<file path="src/rtl/htif_pcr_master_if.sv">
// rtl/htif_pcr_master_if.sv - command, response and PCR request/reply signal bundle for htif_pcr_master
interface htif_pcr_master_if #(
    parameter int ADDR_W = 12,
    parameter int DATA_W = 64
);
    logic              cmd_valid;
    logic              cmd_ready;
    logic              cmd_rw;
    logic [ADDR_W-1:0] cmd_addr;
    logic [DATA_W-1:0] cmd_data;

    logic              rsp_valid;
    logic              rsp_ready;
    logic [DATA_W-1:0] rsp_data;
    logic              rsp_timeout;

    logic              pcr_req_valid;
    logic              pcr_req_ready;
    logic              pcr_req_rw;
    logic [ADDR_W-1:0] pcr_req_addr;
    logic [DATA_W-1:0] pcr_req_data;

    logic              pcr_rep_valid;
    logic              pcr_rep_ready;
    logic [DATA_W-1:0] pcr_rep_data;

    modport master (
        input  cmd_valid, cmd_rw, cmd_addr, cmd_data, rsp_ready,
               pcr_req_ready, pcr_rep_valid, pcr_rep_data,
        output cmd_ready, rsp_valid, rsp_data, rsp_timeout,
               pcr_req_valid, pcr_req_rw, pcr_req_addr, pcr_req_data, pcr_rep_ready
    );

    modport slave (
        output cmd_valid, cmd_rw, cmd_addr, cmd_data, rsp_ready,
               pcr_req_ready, pcr_rep_valid, pcr_rep_data,
        input  cmd_ready, rsp_valid, rsp_data, rsp_timeout,
               pcr_req_valid, pcr_req_rw, pcr_req_addr, pcr_req_data, pcr_rep_ready
    );
endinterface

</file>
<file path="src/rtl/htif_pcr_master.sv">
// rtl/htif_pcr_master.sv - single-outstanding HTIF PCR initiator with reply timeout
module htif_pcr_master #(
    parameter int ADDR_W  = 12,
    parameter int DATA_W  = 64,
    parameter int TIMEOUT = 256
) (
    input  logic               clk,
    input  logic               rst,
    htif_pcr_master_if.master  bus,
    output logic               busy,
    output logic [7:0]         stray_cnt
);
    localparam logic [15:0] TIMER_LOAD = 16'(TIMEOUT - 1);

    typedef enum logic [1:0] {IDLE, REQ, WAIT, RSP} state_t;

    state_t            state;
    state_t            state_nxt;
    logic [15:0]       timer;
    logic              expired;
    logic              req_rw;
    logic [ADDR_W-1:0] req_addr;
    logic [DATA_W-1:0] req_data;
    logic [DATA_W-1:0] rsp_data_q;
    logic              rsp_timeout_q;
    logic              timeout_now;

    assign expired = (timer == 16'd0);

    // A handshake in the expiring cycle takes priority over the timeout.
    assign timeout_now = expired &&
                         (((state == REQ)  && !bus.pcr_req_ready) ||
                          ((state == WAIT) && !bus.pcr_rep_valid));

    always_ff @(posedge clk or negedge rst) begin
        if (!rst) begin
            state <= IDLE;
        end else begin
            state <= state_nxt;
        end
    end

    always_comb begin
        state_nxt = state;
        case (state)
            IDLE: if (bus.cmd_valid) state_nxt = REQ;
            REQ: begin
                if (bus.pcr_req_ready)  state_nxt = WAIT;
                else if (expired)       state_nxt = RSP;
            end
            WAIT: if (bus.pcr_rep_valid || expired) state_nxt = RSP;
            RSP:  if (bus.rsp_ready) state_nxt = IDLE;
            default: state_nxt = IDLE;
        endcase
    end

    always_ff @(posedge clk or negedge rst) begin
        if (!rst) begin
            timer         <= '0;
            req_rw        <= 1'b0;
            req_addr      <= '0;
            req_data      <= '0;
            rsp_data_q    <= '0;
            rsp_timeout_q <= 1'b0;
            stray_cnt     <= '0;
        end else begin
            case (state)
                IDLE: begin
                    if (bus.cmd_valid) begin
                        req_rw   <= bus.cmd_rw;
                        req_addr <= bus.cmd_addr;
                        req_data <= bus.cmd_data;
                        timer    <= TIMER_LOAD;
                    end
                end
                REQ, WAIT: begin
                    // Hold at zero so a request accepted on its last cycle still
                    // leaves WAIT with a bounded (one-cycle) reply window.
                    if (!expired) timer <= timer - 16'd1;
                    if ((state == WAIT) && bus.pcr_rep_valid) begin
                        rsp_data_q    <= bus.pcr_rep_data;
                        rsp_timeout_q <= 1'b0;
                    end else if (timeout_now) begin
                        rsp_data_q    <= '0;
                        rsp_timeout_q <= 1'b1;
                    end
                end
                default: ;
            endcase

            if (bus.pcr_rep_valid && bus.pcr_rep_ready && (state != WAIT) &&
                (stray_cnt != 8'hFF)) begin
                stray_cnt <= stray_cnt + 8'd1;
            end
        end
    end

    assign bus.cmd_ready     = (state == IDLE);
    assign bus.pcr_req_valid = (state == REQ);
    assign bus.pcr_rep_ready = (state == IDLE) || (state == WAIT);
    assign bus.rsp_valid     = (state == RSP);
    assign bus.pcr_req_rw    = req_rw;
    assign bus.pcr_req_addr  = req_addr;
    assign bus.pcr_req_data  = req_data;
    assign bus.rsp_data      = rsp_data_q;
    assign bus.rsp_timeout   = rsp_timeout_q;
    assign busy              = (state != IDLE);
endmodule

</file>
<file path="src/flat_wrapper.sv">
// flat-port wrapper written by rule: the top's interface ports become plain ports
module htif_pcr_master_flat 
#(
    parameter int ADDR_W  = 12,
    parameter int DATA_W  = 64,
    parameter int TIMEOUT = 256
)
  (clk, rst, busy, stray_cnt, bus_cmd_valid, bus_cmd_rw, bus_cmd_addr, bus_cmd_data, bus_rsp_ready, bus_pcr_req_ready, bus_pcr_rep_valid, bus_pcr_rep_data, bus_cmd_ready, bus_rsp_valid, bus_rsp_data, bus_rsp_timeout, bus_pcr_req_valid, bus_pcr_req_rw, bus_pcr_req_addr, bus_pcr_req_data, bus_pcr_rep_ready);
  htif_pcr_master_if #(.ADDR_W(ADDR_W), .DATA_W(DATA_W)) bus_i ();
  input  logic clk;
  input  logic rst;
  output logic busy;
  output logic [7:0] stray_cnt;
  input wire logic [$bits(bus_i.cmd_valid)-1:0] bus_cmd_valid;
  input wire logic [$bits(bus_i.cmd_rw)-1:0] bus_cmd_rw;
  input wire logic [$bits(bus_i.cmd_addr)-1:0] bus_cmd_addr;
  input wire logic [$bits(bus_i.cmd_data)-1:0] bus_cmd_data;
  input wire logic [$bits(bus_i.rsp_ready)-1:0] bus_rsp_ready;
  input wire logic [$bits(bus_i.pcr_req_ready)-1:0] bus_pcr_req_ready;
  input wire logic [$bits(bus_i.pcr_rep_valid)-1:0] bus_pcr_rep_valid;
  input wire logic [$bits(bus_i.pcr_rep_data)-1:0] bus_pcr_rep_data;
  output wire logic [$bits(bus_i.cmd_ready)-1:0] bus_cmd_ready;
  output wire logic [$bits(bus_i.rsp_valid)-1:0] bus_rsp_valid;
  output wire logic [$bits(bus_i.rsp_data)-1:0] bus_rsp_data;
  output wire logic [$bits(bus_i.rsp_timeout)-1:0] bus_rsp_timeout;
  output wire logic [$bits(bus_i.pcr_req_valid)-1:0] bus_pcr_req_valid;
  output wire logic [$bits(bus_i.pcr_req_rw)-1:0] bus_pcr_req_rw;
  output wire logic [$bits(bus_i.pcr_req_addr)-1:0] bus_pcr_req_addr;
  output wire logic [$bits(bus_i.pcr_req_data)-1:0] bus_pcr_req_data;
  output wire logic [$bits(bus_i.pcr_rep_ready)-1:0] bus_pcr_rep_ready;
  assign bus_i.cmd_valid = bus_cmd_valid;
  assign bus_i.cmd_rw = bus_cmd_rw;
  assign bus_i.cmd_addr = bus_cmd_addr;
  assign bus_i.cmd_data = bus_cmd_data;
  assign bus_i.rsp_ready = bus_rsp_ready;
  assign bus_i.pcr_req_ready = bus_pcr_req_ready;
  assign bus_i.pcr_rep_valid = bus_pcr_rep_valid;
  assign bus_i.pcr_rep_data = bus_pcr_rep_data;
  assign bus_cmd_ready = bus_i.cmd_ready;
  assign bus_rsp_valid = bus_i.rsp_valid;
  assign bus_rsp_data = bus_i.rsp_data;
  assign bus_rsp_timeout = bus_i.rsp_timeout;
  assign bus_pcr_req_valid = bus_i.pcr_req_valid;
  assign bus_pcr_req_rw = bus_i.pcr_req_rw;
  assign bus_pcr_req_addr = bus_i.pcr_req_addr;
  assign bus_pcr_req_data = bus_i.pcr_req_data;
  assign bus_pcr_rep_ready = bus_i.pcr_rep_ready;
  htif_pcr_master #(.ADDR_W(ADDR_W), .DATA_W(DATA_W), .TIMEOUT(TIMEOUT)) u_core (.clk(clk), .rst(rst), .bus(bus_i), .busy(busy), .stray_cnt(stray_cnt));
endmodule
</file>
<file path="config.mk">
export PLATFORM = asap7
export DESIGN_NAME = htif_pcr_master_flat
export DESIGN_NICKNAME = d
export VERILOG_FILES = /design/src/rtl/htif_pcr_master_if.sv /design/src/rtl/htif_pcr_master.sv /design/src/flat_wrapper.sv
export SDC_FILE = /design/constraint.sdc
export NUM_CORES = 1
export LEC_CHECK = 0
export BUFFER_PORTS_ARGS = -buffer_cell BUFx4_ASAP7_75t_R
export CORE_AREA = 1.2 1.2 22.6 22.8
export CORNER = WC
export DETAILED_ROUTE_END_ITERATION = 8
export DIE_AREA = 0 0 23.8 24
export HOLD_SLACK_MARGIN = 3.0
export SETUP_SLACK_MARGIN = 20.0
export SLEW_MARGIN = 20
export SYNTH_ARGS = -nofsm -noshare
export SYNTH_HDL_FRONTEND = slang
export SYNTH_SLANG_ARGS = --single-unit
</file>
<file path="constraint.sdc">
# times in ps, capacitances in fF
create_clock -name clk -period 724 [get_ports clk]
set_input_delay 72.4 -clock clk [delete_from_list [all_inputs] [get_ports clk]]
set_output_delay 72.4 -clock clk [all_outputs]
set_load 5 [all_outputs]
</file>
Word-level counts from Yosys, hierarchy flattened. Index checks and enable logic that the tools add are counted.

Add/sub/neg operators: 2. Equality and inequality tests: 10. Mux-type cells: 13. Reduce and logical (&&, ||, !) cells: 22.

Operator list (count): 64-bit 2-to-1 mux (2); 16-bit 2-to-1 mux (2); 16-bit one-hot mux with 2 select lines (1); 16-bit zero test (1); 16-bit by 1-bit subtractor with 16-bit output (second input constant) (1); 2-bit 2-to-1 mux (5); 8-bit by 1-bit adder with 8-bit output (second input constant) (1); 2-bit inequality test (second input constant) (4); 8-bit inequality test (second input constant) (1); 2-bit one-hot mux with 4 select lines (1); 1-bit logical AND (7); 2-bit nonzero test (3); 2-bit == test (second input constant) (2); 2-bit AND reduction (2); 4-bit AND reduction (1); 1-bit logical OR (3); 3-bit by 2-bit inequality test with 1-bit output (second input constant) (1); 3-bit AND reduction (1); 2-bit by 1-bit == test with 1-bit output (second input constant) (1); 1-bit zero test (2); 2-bit zero test (1); 1-bit 2-to-1 mux (2); 2-bit by 1-bit inequality test with 1-bit output (second input constant) (1); 2-bit OR reduction (1).

Register bits after elaboration: 168. Input bits: 147. Output and inout port bits: 155. Word-level logic and storage cells: 55.

Logic depth before layout (Yosys ltp). Gate-level depths: netlist (run 1).

Depth in word-level cells: 6. Gate-level depth with buffers: 8. Depth with buffers taken out: 5.

Worst setup path before layout (run 1). OpenSTA, ideal clock, no wires.

Path kind: register to register. Start point: register u_core.state[0]. End point: register u_core.req_data[59], in the netlist u_core.bus.pcr_req_data[59]. Library setup time: 34.1 ps. Arrival time: 416.5 ps. Data required time: 689.9 ps. Slack: 273.4 ps. Cell stages (with the launch flop): 7. Path buffers: 3. Period minus slack after synthesis: 450.6 ps. Cell sequence: DFFASRHQNx1 BUFx3 AND2x2 NAND2x1 BUFx2 BUFx2 OA21x2.

Longest elaborated chain between the ends: 2.

RTL lines: from (decl) (RTL line htif_pcr_master.sv:17) `state_t state;`; from (signal assigned) (RTL line htif_pcr_master.sv:39) `state <= state_nxt;`; 2-bit zero test; named net bus_cmd_ready (RTL line flat_wrapper.sv:22) `output wire logic [$bits(bus_i.cmd_ready)-1:0] bus_cmd_ready;`; 2-bit AND reduction (no source line); to (signal assigned) (RTL line htif_pcr_master.sv:72) `req_data <= bus.cmd_data;`; to (decl) (RTL line htif_pcr_master.sv:23) `logic [DATA_W-1:0] req_data;`.

The timed path passes the listed nets, and every way through them passes these cells. A chain may end at the register's enable or synchronous reset.

Worst setup path in the final report (run 1).
Start point: register u_core.timer[8]. End point: register u_core.rsp_data_q[5], in the netlist u_core.bus.rsp_data[5].

Longest elaborated chain between the ends: 4.

RTL lines: from (decl) (RTL line htif_pcr_master.sv:19) `logic [15:0] timer;`; from (signal assigned) (RTL line htif_pcr_master.sv:79) `if (!expired) timer <= timer - 16'd1;`; 16-bit zero test (RTL line htif_pcr_master.sv:28) `assign expired = (timer == 16'd0);`; 1-bit logical AND (RTL line htif_pcr_master.sv:31) `assign timeout_now = expired &&`; 2-bit nonzero test (no source line); 2-bit AND reduction (no source line); to (signal assigned) (RTL line htif_pcr_master.sv:81) `rsp_data_q <= bus.pcr_rep_data;`; to (decl) (RTL line htif_pcr_master.sv:24) `logic [DATA_W-1:0] rsp_data_q;`.

Every way passes these cells.

==> run metrics, run 1 <==
Post-Syn Instances 778; crit path DAT 621 ps; global-route wire length before repair 4500 um; routability cong. 0.513; synth top area cells DFFASRHQNx1 (56%), AND2x2 (7.0%), AO32x1 (6.9%), AO21x1 (6.8%), INVx1 (6.6%); Die Ht 24 um; Clock Sinks 168; post-cts gate resize count 0; Max clock buf depth 2; Primary FF master, synth DFFASRHQNx1; max-slew violation count 0; post-DR wirelength/cell 2.08 um; Final Net Count 1389; WS Path Type flop to flop; Setup Buffers After CTS 0; mapped cell area 113 um^2; DRC viols 0; Via density 6.09; Synth top area share 56.2%; leakage 1760 nW; largest net degree at the start of global routing 63; drt total wl 2940 um; slowest stage delay, CP 131 ps; Max Freq 1.85 GHz; DRT antenna net count 0; FFs w/ async S/R, synth 100%; min-delay worst type input port to flop; IO Count 302; Tcrit/Tclk final 74.7%; CTS tree built; number of buffers created by CTS 17; CP max-delay cell DFFASRHQNx1; PwrDens 7820 nW/um^2; crit path time final 541 ps; Distinct cells, synth 33; Die ar. 571 um^2; Final setup viols 0; Slew @ Worst Pin 203 ps; crit path capture type flop; row cnt 79; crit-path max FO 26; Area Overhead vs Synth 41.9%; FF+latch count, synth 168; register area share after synthesis 56.2%; status complete, no violations; # H-tree levels 4; overall global routing resource usage 6.29%; Synth area leader DFFASRHQNx1; maximum capacitance violations 0; Final Hold Vio Count 0; Critical Path Source Type flop; Rel. slew slack 36.5%; Worst Skew 9.18 ps; Pre-antenna DRT Iters 4; IO Port Bufs 301; initial DRC count 208; ratio of cells with drive above 1 in the final layout 42.1%; via count 8599; Initial Utilization 24.9%; worst vdd rail ir drop 0.00356 V; vias in the first global route 8018; # diodes 0; unrepaired setup endpoints after global routing false; final setup TNS 0 ps; most frequent cells in the layout BUFx4 (300), INVx1 (170), DFFASRHQNx1 (168), TIEHIx1 (168), AND2x2 (90); CP required 804 ps; power consumption 1.26 mW; clock slew seen by the registers of the worst setup and hold paths 21 ps; yosys synthesis warning count 1; final core occ 35.3%; most common cell after layout, fill and taps aside BUFx4; Root Driver BUFx8; chip width 23.8 um; core box area 455 um^2; Cell Chain, Critical Path AND4x2 > AND5x2 > OA211x2 > NOR2x2 > BUFx3 > AO32x1; Syn Area/Cell 0.146 um^2; Skew-Pair Late Insertion Delay 118 ps; DPL Wire Length 2090 um; GRT Residual Overflow 0
==> kinds of logic (layout without fill, tap and decap cells) <==
group / after synthesis / count (layout) / share of synthesized area, %
compound gates: 182 / 182 / 16.5
other cells: 1 / 168 / 0.0386
flops: 168 / 168 / 56.2
xor+xnor: 6 / 6 / 0.850
simple gates: 142 / 142 / 11.5
buf+inv: 279 / 588 / 14.9
==> synth_stat cells (all sizes together) (4+ instances only) <==
| library cell | instances |
|---|---|
| INV | 170 |
| DFFASRHQN | 168 |
| BUF | 109 |
| AND2 | 90 |
| AO21 | 88 |
| AO32 | 67 |
| AND3 | 10 |
| NOR2 | 10 |
| AOI21 | 9 |
| NAND2 | 9 |
| OR3 | 7 |
| AND4 | 6 |
| OA21 | 6 |
| XNOR2 | 5 |
| OAI21 | 4 |
==> worst max-delay path: cells and delay by family (launching register included) <==
kind	cells	cell delay, ps
AND/OR/NAND/NOR	3	177
AO/OA/AOI/OAI	2	116
buffers and inverters	1	71
flip-flops	1	131
==> flip-flops by register name, summed over array words and instances, names as in the netlist <==
| name | count |
|---|---|
| u_core.timer | 16 |
| u_core.state | 2 |
| u_core.bus.pcr_req_rw | 1 |
| u_core.bus.rsp_data | 64 |
| u_core.bus.pcr_req_data | 64 |
| u_core.bus.pcr_req_addr | 12 |
| u_core.stray_cnt | 8 |
| u_core.bus.rsp_timeout | 1 |
==> per-stage QoR <==
stage	worst slack, ps	hold slack [ps]	instances	instance area (um^2)
final	183	20.4	1412	161
after floorplan	273	44.2	945	121
after global routing	165	11.0	1412	161
after global placement	192	85.3	1308	148
after CTS	187	3.95	1409	160
after detailed placement	191	84.8	1310	148
==> power breakdown <==
part	internal, mW	switching [mW]	leakage [nW]
Sequential	0.340	0.0337	386
Clock	0.152	0.0941	150
Combinational	0.276	0.359	1230
Total	0.768	0.487	1760
==> routing by layer <==
metal | routed length (um) | vias to the layer above | global-route usage, %
M7 | 0 | - | 0
M6 | 0 | 0 | 0
M5 | 161 | 4 | 2.80
M4 | 420 | 150 | 4.20
M3 | 1240 | 586 | 10.8
M2 | 1110 | 4660 | 13.6
M1 | - | 3199 | -
==> cell type report <==
type                    instances  area, um^2
clock buffers                  24        6.44
clock inverters                 7       0.685
fillers                      2056         294
inverters                     170        7.44
multi-input cells             330        32.7
flip-flops and latches        168        63.7
well taps                     158        4.61
tie cells                     168        7.35
repair buffers                387        37.8
==> repair_timing <==
item / CTS / global route
endpoints found under the hold margin: 134 / 2
endpoints found under the setup margin: 0 / 0
hold buffers: 68 / 1
==> worst paths after layout <==
| path | cells after the start | from | endpoint | slack [ps] |
|---|---|---|---|---|
| min in group asynchronous | 4 | rst | u_core.bus.rsp_data[39] | 31 |
| max | 6 | u_core.timer[8] | u_core.bus.rsp_data[5] | 183 |
| max in group asynchronous | 7 | rst | u_core.bus.rsp_data[32] | 483 |
| min | 3 | bus_cmd_addr[6] | u_core.bus.pcr_req_addr[6] | 20 |
| min reg2reg | 1 | u_core.timer[6] | u_core.timer[6] | 85 |
| max reg2reg | 6 | u_core.timer[8] | u_core.bus.rsp_data[5] | 183 |
No activity file was read; power rests on OpenSTA's default activity.
==> inputs of run 2 (changes only) <==
Settings changed: ABC_AREA set to 1, CORE_AREA 1.2 1.2 22.6 22.8 to 1.2 1.2 23.3 23.5, DIE_AREA 0 0 23.8 24 to 0 0 24.5 24.7.
Clock period 724 ps to 510 ps, I/O delays scaled along.
==> run metrics, run 2 <==
Reg-to-Reg Start u_core.state[0] (was u_core.timer[8]); synth top area cells DFFASRHQNx1 (53%), OAI21x1 (8.0%), NOR2x1 (7.2%), NAND2x1 (6.6%), INVx1 (6.2%) (was DFFASRHQNx1 (56%), AND2x2 (7.0%), AO32x1 (6.9%), AO21x1 (6.8%), INVx1 (6.6%)); status complete, no violations (unchanged); final setup TNS 0 ps (unchanged); Reg power frac 31.4% (was 29.7%); maximum capacitance violations 0 (unchanged); Area Overhead vs Synth 57.2% (was 41.9%); worst r2r dst u_core.timer[11] (was u_core.bus.rsp_data[5]); dpl cells 1440 (was 1310); Synth area leader DFFASRHQNx1 (unchanged); Hold-fix buffers, CTS 284 (was 68); Post-Syn Instances 820 (was 778); routability cong. 0.523 (was 0.513); CP required 588 ps (was 804 ps); mapped cell area 120 um^2 (was 113 um^2); crit-path max FO 10 (was 26); row cnt 82 (was 79); most instantiated library cell after synthesis INVx1 (unchanged); # diodes 0 (unchanged); Synth top area share 53.0% (was 56.2%); Logic pwr share 50.8% (was 50.7%); Distinct cells, synth 26 (was 33); FF+latch count, synth 168 (unchanged); Tcrit/Tclk final 91.6% (was 74.7%); max-slew violation count 0 (unchanged); Skew-Pair Late Insertion Delay 116 ps (was 118 ps); via count 9884 (was 8599); Clk pwr share 17.8% (was 19.6%); Setup Buffers After CTS 0 (unchanged); GR peak layer M2 (unchanged); IO Count 302 (unchanged); Rel. slew slack 41.3% (was 36.5%); M2 Usage GRT 13.4% (was 13.6%); Max clock buf depth 2 (unchanged); number of buffers created by CTS 17 (unchanged); Root Driver BUFx8 (unchanged); Clock Sinks 168 (unchanged); Hold Path Origin bus_pcr_rep_data[20] (was bus_cmd_addr[6]); PwrDens 10400 nW/um^2 (was 7820 nW/um^2); clock slew seen by the registers of the worst setup and hold paths 19 ps (was 21 ps); Post-synth top cells INVx1 (171), DFFASRHQNx1 (168), NOR2x1 (99), NAND2x1 (91), AO21x1 (84) (was INVx1 (170), DFFASRHQNx1 (168), AND2x2 (90), AO21x1 (88), AO32x1 (67)); Int Power 1.16 mW (was 0.768 mW); initial DRC count 171 (was 208); vias in the first global route 9656 (was 8018); post-DR wirelength/cell 1.82 um (was 2.08 um); worst vdd rail ir drop 0.00579 V (was 0.00356 V); DPL Wire Length 2320 um (was 2090 um); Syn Area/Cell 0.146 um^2 (about the same); most common cell after layout, fill and taps aside BUFx2 (was BUFx4); crit path DAT 545 ps (was 621 ps); Setup WS post-layout 42.6 ps (was 183 ps); IO Port Bufs 301 (unchanged); Hold EP u_core.bus.rsp_data[20] (was u_core.bus.pcr_req_addr[6]); core box area 488 um^2 (was 455 um^2); Die Ht 24.7 um (was 24 um); Final setup viols 0 (unchanged); Slew @ Worst Pin 188 ps (was 203 ps); GRT Residual Overflow 0 (unchanged); Reg2Reg Depth 8 (was 6); overall global routing resource usage 6.56% (was 6.29%); min-delay worst type input port to flop (unchanged); Initial Utilization 24.6% (was 24.9%); CTS tree built (unchanged); Primary FF master, synth DFFASRHQNx1 (unchanged); switching power 0.807 mW (was 0.487 mW); most frequent cells in the layout BUFx2 (301), BUFx4 (300), INVx1 (171) (was BUFx4 (300), INVx1 (170), DFFASRHQNx1 (168), TIEHIx1 (168), AND2x2 (90)); power consumption 1.97 mW (was 1.26 mW); Critical Path Source Type flop (unchanged); leakage 2010 nW (was 1760 nW); GR Util M3 12.8% (was 10.8%); largest net degree at the start of global routing 50 (was 63); # H-tree levels 4 (unchanged); FFs w/ async S/R, synth 100% (unchanged); Worst Skew 8.33 ps (was 9.18 ps); register area share after synthesis 53.0% (was 56.2%); Final Hold Vio Count 0 (unchanged); Sw Share 41.0% (was 38.8%); Max Freq 2.14 GHz (was 1.85 GHz); WS Path Type flop to flop (unchanged); crit path capture type flop (unchanged); Final Net Count 1729 (was 1389); unrepaired setup endpoints after global routing false (unchanged); FF-to-FF setup slack 43 ps (was 183 ps); DRC viols 0 (unchanged); chip width 24.5 um (was 23.8 um); crit path time final 467 ps (was 541 ps); DRT antenna net count 0 (unchanged); Pre-antenna DRT Iters 4 (unchanged); ratio of cells with drive above 1 in the final layout 42.7% (was 42.1%); yosys synthesis warning count 1 (unchanged); hold path depth 4 (was 3); Via density 5.62 (was 6.09); Finished Layout Cells 1758 (was 1412); drt total wl 3200 um (was 2940 um); DP Worst Slack 52.7 ps (was 191 ps); M4 Use GR 3.45% (was 4.20%); global-route wire length before repair 4990 um (was 4500 um); Die ar. 605 um^2 (was 571 um^2)
-- run 2: how the worst max path moves through the flow --
stage,from,end,slack (ps),cells past startpoint
final,u_core.state[0],u_core.timer[11],43,8
after global routing,u_core.state[0],u_core.timer[11],26,8
after CTS,u_core.state[0],u_core.timer[11],43,8
after detailed placement,u_core.state[0],u_core.timer[11],53,8
after global placement,u_core.state[0],u_core.timer[9],62,8
after floorplan,u_core.state[0],u_core.timer[0],28,12
-- run 2: worst max-delay path: stages (launching register included) --
cell and delay (ps):
DFFASRHQNx1 140, INVx4 32, NAND2x2 28, AND2x4 59, INVx11 23, OAI21x1 22
BUFx2 72, NAND3x1 29, OAI21x1 16
-- run 2: cell type report --
cell class / instances / area, um^2
Fill cell: 2240 / 299
Sequential cell: 168 / 63.7
Inverter: 176 / 8.02
Timing Repair Buffer: 613 / 54.2
Tap cell: 164 / 4.78
Clock buffer: 24 / 6.52
Clock inverter: 7 / 0.875
Multi-Input combinational cell: 438 / 43.4
Tie cell: 168 / 7.35
-- run 2: logic make-up after synthesis --
group,after synthesis,share of synthesized area [%]
AND/OR/NAND/NOR,242,19.0
XOR/XNOR,4,0.534
flip-flops,168,53.0
other,1,0.0364
buffers and inverters,213,10.9
AO/OA/AOI/OAI,192,16.6
-- run 2: stage by stage --
step	hold slack [ps]	instance area [um^2]	util, %
2_1_floorplan	22.8	127	-
3_3_place_gp	75.7	160	32.9
3_5_place_dp	76.0	160	32.9
4_1_cts	3.42	189	38.7
5_1_grt	5.21	189	38.7
6_report	10.0	189	38.7
-- run 2: power groups by stage --
stage | Combinational, mW | Clock, mW | Sequential [mW]
final | 1.00 | 0.350 | 0.618
after global routing | 1.05 | 0.370 | 0.628
after CTS | 1.01 | 0.358 | 0.618
after detailed placement | 0.976 | 0 | 0.622
after global placement | 0.969 | 0 | 0.621
after floorplan | 0.685 | 0 | 0.607
-- run 2: metal layers --
metal | vias to the layer above | wire length, um
M7 | - | 0
M6 | 0 | 0
M5 | 0 | 186
M4 | 203 | 355
M3 | 557 | 1540
M2 | 5287 | 1120
M1 | 3837 | -
==> inputs of run 3 (changes only) <==
Settings changed: PLACE_DENSITY_LB_ADDON set to 0.1.
==> run metrics, run 3 (same netlist as run 2, synthesis figures left out) <==
Critical Path Source Type flop (unchanged); largest net degree at the start of global routing 66 (was 50); Max clock buf depth 2 (unchanged); M4 Use GR 3.27% (was 3.45%); CP max-delay cell DFFASRHQNx1 (unchanged); crit path time final 470 ps (was 467 ps); Final setup viols 0 (unchanged); overall global routing resource usage 6.90% (was 6.56%); Rel. slew slack 43.9% (was 41.3%); Root Driver BUFx8 (unchanged); Worst Skew 8.16 ps (was 8.33 ps); PwrDens 10400 nW/um^2 (about the same); IO Count 302 (unchanged); row cnt 82 (unchanged); IO Port Bufs 301 (unchanged); Die Ht 24.7 um (unchanged); crit path DAT 549 ps (was 545 ps); Final Net Count 1731 (was 1729); max-slew violation count 0 (unchanged); most frequent cells in the layout BUFx2 (303), BUFx4 (300), INVx1 (171) (was BUFx2 (301), BUFx4 (300), INVx1 (171)); CP most frequent cell NAND2x2 (was OAI21x1); chip width 24.5 um (unchanged); status complete, no violations (unchanged); routability cong. 0.530 (was 0.523); post-DR wirelength/cell 1.91 um (was 1.82 um); most common cell after layout, fill and taps aside BUFx2 (unchanged); crit path capture type flop (unchanged); Pre-antenna DRT Iters 3 (was 4); # H-tree levels 4 (unchanged); GR Util M3 13.2% (was 12.8%); Cell Chain, Critical Path NAND2x2 > NOR2x2 > NAND2x2 > NOR2x1 > AO21x2 > BUFx2 > OAI21x1 (was INVx4 > NAND2x2 > AND2x4 > INVx11 > OAI21x1 > BUFx2 > NAND3x1 > OAI21x1); ratio of cells with drive above 1 in the final layout 42.7% (about the same); Placed Area 160 um^2 (about the same); CP bufs+invs 1 (was 3); final instance area 189 um^2 (about the same); Die ar. 605 um^2 (unchanged); CP Depth 7 (was 8); DRT antenna net count 0 (unchanged); core box area 488 um^2 (unchanged); Max Freq 2.13 GHz (was 2.14 GHz); via count 9771 (was 9884); CTS tree built (unchanged); Skew-Pair Late Insertion Delay 118 ps (was 116 ps); # diodes 0 (unchanged); unrepaired setup endpoints after global routing false (unchanged); Largest delay share family, worst path simple AND/OR/NAND/NOR gates (was flip-flops); vias in the first global route 9430 (was 9656); slowest stage delay, CP 122 ps (was 140 ps); leakage 2030 nW (was 2010 nW); dpl cells 1439 (was 1440); drt total wl 3350 um (was 3200 um); min-delay worst type input port to flop (unchanged); Slew @ Worst Pin 180 ps (was 188 ps); CP required 588 ps (about the same); GR peak layer M2 (unchanged); clock slew seen by the registers of the worst setup and hold paths 19 ps (about the same); Area Overhead vs Synth 57.5% (was 57.2%); Tcrit/Tclk final 92.2% (was 91.6%); WS Path Type flop to flop (unchanged); number of buffers created by CTS 17 (unchanged); maximum capacitance violations 0 (unchanged); M2 Usage GRT 14.3% (was 13.4%); Via density 5.55 (was 5.62); DPL Wire Length 2460 um (was 2320 um); GRT Residual Overflow 0 (unchanged); Initial Utilization 24.6% (unchanged); DRC viols 0 (unchanged); global-route wire length before repair 5150 um (was 4990 um); crit-path max FO 16 (was 10); Finished Layout Cells 1759 (was 1758); Final Hold Vio Count 0 (unchanged); Reg2Reg Depth 7 (was 8); hold path depth 4 (unchanged); Clock Sinks 168 (unchanged); final setup TNS 0 ps (unchanged); initial DRC count 154 (was 171); worst vdd rail ir drop 0.00620 V (was 0.00579 V)
run 3: layer usage:
layer,up-vias,share of wire [%],wire length (um)
M4,216,9.1,306
M3,478,47,1580
M7,-,0,0
M6,0,0,0
M5,0,6.7,224
M2,5237,37,1240
M1,3840,-,-
run 3: worst reg2reg max path, stage delays in order (launching register included):
cell,delay [ps]
DFFASRHQNx1,122
NAND2x2,53
NOR2x2,32
NAND2x2,36
NOR2x1,33
AO21x2,48
BUFx2,73
OAI21x1,35
run 3: timing repair:
item,CTS,global route
hold buffers,284,3
setup buffers,0,1
hold endpoints to repair,206,8
setup endpoints to repair,0,15
run 3: worst paths after layout:
| check | to | start | slack (ps) |
|---|---|---|---|
| max | u_core.bus.rsp_data[23] | u_core.timer[1] | 40 |
| min | u_core.state[0] | bus_pcr_req_ready | 14 |
| max reg2reg | u_core.bus.rsp_data[23] | u_core.timer[1] | 40 |
| min reg2reg | u_core.bus.rsp_data[62] | u_core.bus.rsp_data[62] | 81 |
| max in group asynchronous | u_core.bus.pcr_req_data[48] | rst | 409 |
| min in group asynchronous | u_core.bus.pcr_req_data[20] | rst | 21 |
run 3: cell type report:
type / count / area, um^2
Clock buffer: 26 / 6.74
Clock inverter: 4 / 0.379
Fill cell: 2543 / 299
Inverter: 176 / 8.02
Multi-Input combinational cell: 438 / 43.4
Sequential cell: 168 / 63.7
Tap cell: 164 / 4.78
Tie cell: 168 / 7.35
Timing Repair Buffer: 615 / 54.9
run 3: through the flow:
| step | hold WS [ps] | setup WS [ps] | util (%) | total power, mW |
|---|---|---|---|---|
| global route | 4.32 | 20.9 | 38.8 | 2.05 |
| CTS | 3.02 | 35.2 | 38.6 | 1.99 |
| floorplan | 22.8 | 28.4 | - | 1.29 |
| global placement | 81.9 | 49.4 | 32.8 | 1.60 |
| detailed placement | 82.1 | 40.8 | 32.8 | 1.60 |
| finish | 14.5 | 39.8 | 38.8 | 1.97 |
run 3: power by group:
part	leakage [nW]	total, mW	internal [mW]	switching (mW)
registers	394	0.613	0.505	0.108
clock network	150	0.349	0.221	0.129
logic	1490	1.01	0.442	0.566
